File: src/rtl/trap_sequencer.sv
// Machine-mode trap entry / mret sequencer: writes mepc, mcause, mtval in turn,
// then issues a one-cycle redirect to mtvec (trap) or mepc (mret).
module trap_sequencer #(
  parameter logic [11:0] CSR_NUM_MEPC   = 12'h341,
  parameter logic [11:0] CSR_NUM_MCAUSE = 12'h342,
  parameter logic [11:0] CSR_NUM_MTVAL  = 12'h343
) (
  input  logic        i_Clock,
  input  logic        i_Reset_n,
  input  logic        i_TrapValid,
  input  logic [2:0]  i_ExceptionSource,
  input  logic [31:0] i_TrapPc,
  input  logic [31:0] i_TrapValue,
  input  logic        i_MretValid,
  input  logic [31:0] i_mtvec,
  input  logic [31:0] i_mepc,
  output logic        o_Ready,
  output logic        o_CsrWriteEnable,
  output logic [11:0] o_CsrNumber,
  output logic [31:0] o_CsrWriteData,
  output logic        o_Flush,
  output logic        o_RedirectValid,
  output logic [31:0] o_RedirectPc,
  output logic [2:0]  o_DbgState
);

  // Handshake: a request is taken on the rising edge where it is valid and
  // o_Ready is high; requests seen while o_Ready is low are dropped, not held.
  typedef enum logic [2:0] {
    S_IDLE     = 3'd0,
    S_W_EPC    = 3'd1,
    S_W_CAUSE  = 3'd2,
    S_W_TVAL   = 3'd3,
    S_REDIRECT = 3'd4
  } state_e;

  state_e      state_q, state_d;
  logic [31:0] pc_q, pc_d;
  logic [31:0] tval_q, tval_d;
  logic [3:0]  cause_q, cause_d;
  logic [31:0] target_q, target_d;

  function automatic logic [3:0] map_cause(input logic [2:0] src);
    case (src)
      3'd0:    map_cause = 4'd0;
      3'd1:    map_cause = 4'd1;
      3'd2:    map_cause = 4'd2;
      3'd3:    map_cause = 4'd3;
      3'd4:    map_cause = 4'd4;
      3'd5:    map_cause = 4'd6;
      3'd6:    map_cause = 4'd11;
      default: map_cause = 4'd2;
    endcase
  endfunction

  always_ff @(posedge i_Clock or negedge i_Reset_n) begin
    if (!i_Reset_n) begin
      state_q  <= S_IDLE;
      pc_q     <= '0;
      tval_q   <= '0;
      cause_q  <= '0;
      target_q <= '0;
    end else begin
      state_q  <= state_d;
      pc_q     <= pc_d;
      tval_q   <= tval_d;
      cause_q  <= cause_d;
      target_q <= target_d;
    end
  end

  always_comb begin
    state_d  = state_q;
    pc_d     = pc_q;
    tval_d   = tval_q;
    cause_d  = cause_q;
    target_d = target_q;
    case (state_q)
      S_IDLE: begin
        // Trap takes priority over a same-cycle mret; mtvec mode bits ignored.
        if (i_TrapValid) begin
          pc_d     = i_TrapPc;
          tval_d   = i_TrapValue;
          cause_d  = map_cause(i_ExceptionSource);
          target_d = {i_mtvec[31:2], 2'b00};
          state_d  = S_W_EPC;
        end else if (i_MretValid) begin
          target_d = {i_mepc[31:2], 2'b00};
          state_d  = S_REDIRECT;
        end
      end
      S_W_EPC:    state_d = S_W_CAUSE;
      S_W_CAUSE:  state_d = S_W_TVAL;
      S_W_TVAL:   state_d = S_REDIRECT;
      S_REDIRECT: state_d = S_IDLE;
      default:    state_d = S_IDLE;
    endcase
  end

  always_comb begin
    o_Ready          = 1'b0;
    o_CsrWriteEnable = 1'b0;
    o_CsrNumber      = '0;
    o_CsrWriteData   = '0;
    o_Flush          = 1'b1;
    o_RedirectValid  = 1'b0;
    o_RedirectPc     = '0;
    case (state_q)
      S_IDLE: begin
        o_Ready = 1'b1;
        o_Flush = 1'b0;
      end
      S_W_EPC: begin
        o_CsrWriteEnable = 1'b1;
        o_CsrNumber      = CSR_NUM_MEPC;
        o_CsrWriteData   = {pc_q[31:2], 2'b00};
      end
      S_W_CAUSE: begin
        o_CsrWriteEnable = 1'b1;
        o_CsrNumber      = CSR_NUM_MCAUSE;
        o_CsrWriteData   = {28'd0, cause_q};
      end
      S_W_TVAL: begin
        o_CsrWriteEnable = 1'b1;
        o_CsrNumber      = CSR_NUM_MTVAL;
        o_CsrWriteData   = tval_q;
      end
      S_REDIRECT: begin
        o_RedirectValid = 1'b1;
        o_RedirectPc    = target_q;
      end
      default: begin
        o_Ready = 1'b1;
        o_Flush = 1'b0;
      end
    endcase
  end

  assign o_DbgState = state_q;

endmodule

File: config.mk
export PLATFORM = asap7
export DESIGN_NAME = trap_sequencer
export DESIGN_NICKNAME = d
export VERILOG_FILES = /design/src/rtl/trap_sequencer.sv
export SDC_FILE = /design/constraint.sdc
export NUM_CORES = 1
export LEC_CHECK = 0
export ABC_AREA = 0
export ABC_CLOCK_PERIOD_IN_PS = 479
export BUFFER_PORTS_ARGS = -buffer_cell BUFx2_ASAP7_75t_R
export CORE_MARGIN = 2.5
export CORE_UTILIZATION = 42
export CORNER = WC
export DETAILED_ROUTE_END_ITERATION = 6
export PLACE_DENSITY = 0.77
export SYNTH_ARGS = -nofsm -noshare
export SYNTH_HDL_FRONTEND = slang
export SYNTH_SLANG_ARGS = --single-unit
File: constraint.sdc
# times in ps, capacitances in fF
create_clock -name i_Clock -period 479 [get_ports i_Clock]
set_input_delay 119.75 -clock i_Clock [delete_from_list [all_inputs] [get_ports i_Clock]]
set_output_delay 119.75 -clock i_Clock [all_outputs]
set_load 1 [all_outputs]
==> out/summary.log <==
INFO  synthesis      synth_seq_cells=99
INFO  sta            finalCriticalPeriod=538ps
INFO  grt            grt_pass1_vias=5732
INFO  setup_path     startpoint_type=flop
INFO  floorplanning  design.die.area=353squm
INFO  outcome        outcome=finished, violations left
INFO  floorplanning  die_height=18.8microns
INFO  setup_path     timing_worst_setup_path_type=reg2out
INFO  power          vdd_ir_drop_max=0.00294V
INFO  clock_network  cts_buffers=9
INFO  sta            finalSetupViolations=71
INFO  floorplanning  placeable_core_region=185squm
INFO  floorplanning  horizontal_extent_of_the_die=18.8microns
INFO  setup_path     setup.worst_path.end_class=output port
INFO  grt            globalRouteTotalUtil=7.21%
INFO  finish         insertedDiodeCount=0
INFO  setup_path     timing.critical_path.required=359ps
INFO  sta            hold_fails_final_rpt=0
INFO  floorplanning  design.portCount=218
INFO  sta            maxSlewViolCount=0
INFO  setup_path     rr_endpoint=tval_q[30]$_DFFE_PN0P_
INFO  routing        antenna_violating_nets_post_route=0
INFO  sta            final.setup.tns=-3503ps
INFO  sta            timing.max_slew.rel_slack=46.4%
INFO  floorplanning  std_cell_rows=50
INFO  setup_path     crit_path_max_fanout=5
INFO  place          hpwl=1.67mm
INFO  routing        detail_route.vias_per_cell=6.23
INFO  floorplanning  initial_utilization=43.2%
INFO  routing        route.final.wire_length=2.16mm
INFO  clock_network  cts-htree-levels=3
INFO  place          dp_worst_setup_slack=19.5ps
INFO  synthesis      yosysWarnings=1
INFO  routing        drt_drc_violations_left=0
INFO  worst_hold_path worstHoldPathType=in2async
INFO  setup_path     critPathArrivalTime=419ps
INFO  routing        routedWlPerCell=2.23microns
INFO  sta            unrepaired_setup_endpoints_after_global_routing=true
INFO  finish         drive_gt1_share=50.5%
INFO  sta            achievable-frequency=1860MHz
INFO  sta            finalCritPeriodShare=112%
INFO  grt            gr-total-overflow=0
INFO  synthesis      mappedNetlistArea=79.9squm
INFO  synthesis      synth_seq_area_share=46.9%
INFO  routing        drt_iter0_drc=218
INFO  sta            fin_skew=7.26ps
INFO  outcome        violations=negative setup slack
INFO  grt            grt_first_pass_wirelength=3.17mm
INFO  routing        routed-via-count=6047
INFO  flow_run       max_cap_violations=0
INFO  synthesis      synth.lib_cells_used.distinct=29
INFO  clock_network  cts_hold_buf=0
INFO  grt            grt_start_max_net_pins=44
INFO  clock_network  clk-insertion-delay-late=98ps
INFO  place          portBuffers=202
INFO  synthesis      post_synth_inst_count=546
INFO  clock_network  clk_path_buf_depth=2
INFO  finish         areaGrowthSynthToFinish=34.7%
INFO  setup_path     worstRegToRegCells=8
INFO  sta            worst_slack=-59.2ps
INFO  clock_network  root_buffer=BUFx4_ASAP7_75t_R
INFO  clock_network  cts.reportedPaths.clkPinSlew=49ps
INFO  synthesis      synth_area_per_cell=0.146squm
INFO  place          finalWeightedCongestion=0.545
INFO  clock_network  cts_tree=done
INFO  sta            tightest_slew=172ps
INFO  power          pwr_density_cell=11000nW/um^2
INFO  setup_path     rrSetupSlack=22ps
INFO  power          p_leak=1240nW
INFO  clock_network  clock-sinks=99
INFO  setup_path     rr_startpoint=o_DbgState[0]$_DFFE_PN0P_
INFO  finish         num-nets-final=1001
INFO  routing        firstDrtPassIters=4
==> per-stage QoR <==
stage                     instances  area, sq um  hold slack (ps)  utilization (%)  power (W)
after floorplan                 652         84.6             91.5                -   0.000882
after global placement          931         98.9              102             53.4   0.000966
after detailed placement        931         98.9              105             53.4   0.000973
after CTS                       970          107             38.0             57.8    0.00118
after global routing            971          108             33.3             58.2    0.00123
final                           971          108             37.7             58.2    0.00118
==> layout make-up <==
type / count / area, sq um
Tie cell: 108 / 4.72
Clock inverter: 6 / 1.09
Timing Repair Buffer: 258 / 23.1
Tap cell: 100 / 2.92
Clock buffer: 10 / 1.09
Sequential cell: 99 / 37.5
Inverter: 44 / 2.10
Multi-Input combinational cell: 346 / 35.2
Fill cell: 1000 / 77.4
==> cells by family after synthesis <==
| logic type | after synthesis | share of synthesized area (%) |
|---|---|---|
| compound gates | 194 | 25.3 |
| xor+xnor | 1 | 0.201 |
| buf+inv | 100 | 10.8 |
| flops | 99 | 46.9 |
| other cells | 2 | 0.109 |
| simple gates | 150 | 16.7 |
==> cells in the final DEF, fill, tap and decap left out, types with 34 or more instances in the layout <==
master	Yosys	final
DFFASRHQNx1_ASAP7_75t_R	99	99
AND2x2_ASAP7_75t_R	37	34
BUFx3_ASAP7_75t_R	13	70
TIEHIx1_ASAP7_75t_R	1	99
INVx1_ASAP7_75t_R	41	39
OA21x2_ASAP7_75t_R	35	35
AO21x2_ASAP7_75t_R	56	56
AO21x1_ASAP7_75t_R	69	69
NOR2x1_ASAP7_75t_R	92	76
BUFx2_ASAP7_75t_R	23	150
==> state kept, by name, indices dropped and copies added (netlist names) <==
register	flops
tval_q	32
pc_q	30
target_q	30
cause_q	4
o_DbgState	3
==> metal layers <==
metal / GRT usage [%] / vias up / routed length [microns]
M3: 12.3 / 420 / 872
M4: 5.76 / 108 / 396
M1: - / 2311 / -
M6: 0 / 2 / 0
M5: 3.49 / 2 / 177
M7: 0 / - / 0
M2: 14.5 / 3204 / 716
==> worst max-delay path, stage by stage (launching register included) <==
cell                     delay (ps)
DFFASRHQNx1_ASAP7_75t_R         104
BUFx3_ASAP7_75t_R                38
OR3x2_ASAP7_75t_R                70
BUFx3_ASAP7_75t_R                48
OAI22x1_ASAP7_75t_R              23
BUFx2_ASAP7_75t_R                36
==> how the worst max path moves through the flow <==
stage	startpoint	to	slack, ps	depth (start not counted)
2_1_floorplan	o_DbgState[1]$_DFFE_PN0P_	o_RedirectPc[23]	62	6
3_3_place_gp	o_DbgState[1]$_DFFE_PN0P_	tval_q[1]$_DFFE_PN0P_	21	4
3_5_place_dp	o_DbgState[1]$_DFFE_PN0P_	tval_q[1]$_DFFE_PN0P_	20	4
4_1_cts	o_DbgState[0]$_DFFE_PN0P_	o_CsrWriteData[30]	-61	5
5_1_grt	o_DbgState[0]$_DFFE_PN0P_	o_CsrWriteData[5]	-77	5
6_report	o_DbgState[0]$_DFFE_PN0P_	o_CsrWriteData[5]	-59	5
==> Yosys cell counts, drive strengths merged <==
cell / number / area (sq um)
AND2: 37 / 3.24
AND3: 4 / 0.467
AND4: 2 / 0.219
AO21: 125 / 11.8
BUF: 56 / 6.60
DFFASRHQN: 99 / 37.5
INV: 44 / 2.01
NAND2: 9 / 0.846
NOR2: 92 / 8.05
OA21: 35 / 3.57
OA211: 4 / 0.467
OA31: 1 / 0.219
OAI21: 1 / 0.117
OAI22: 28 / 4.08
OR2: 4 / 0.350
OR3: 2 / 0.175
TIEHI: 1 / 0.0437
TIELO: 1 / 0.0437
XOR2: 1 / 0.160
==> power by group <==
group	internal [W]	leakage (nW)	switching (W)	total, W
sequential	0.000336	240	0.0000833	0.000420
combinational	0.000376	970	0.000275	0.000652
clock	0.0000398	29.8	0.0000721	0.000112
==> what timing repair did <==
| action | in CTS | in global routing |
|---|---|---|
| setup endpoints to repair | 71 | 165 |
| setup buffers | 19 | 3 |
| gates resized for setup | 139 | 17 |
| cloned | 4 | 1 |
| pin swaps | 43 | 5 |
No activity file was read; power rests on OpenSTA's default activity.
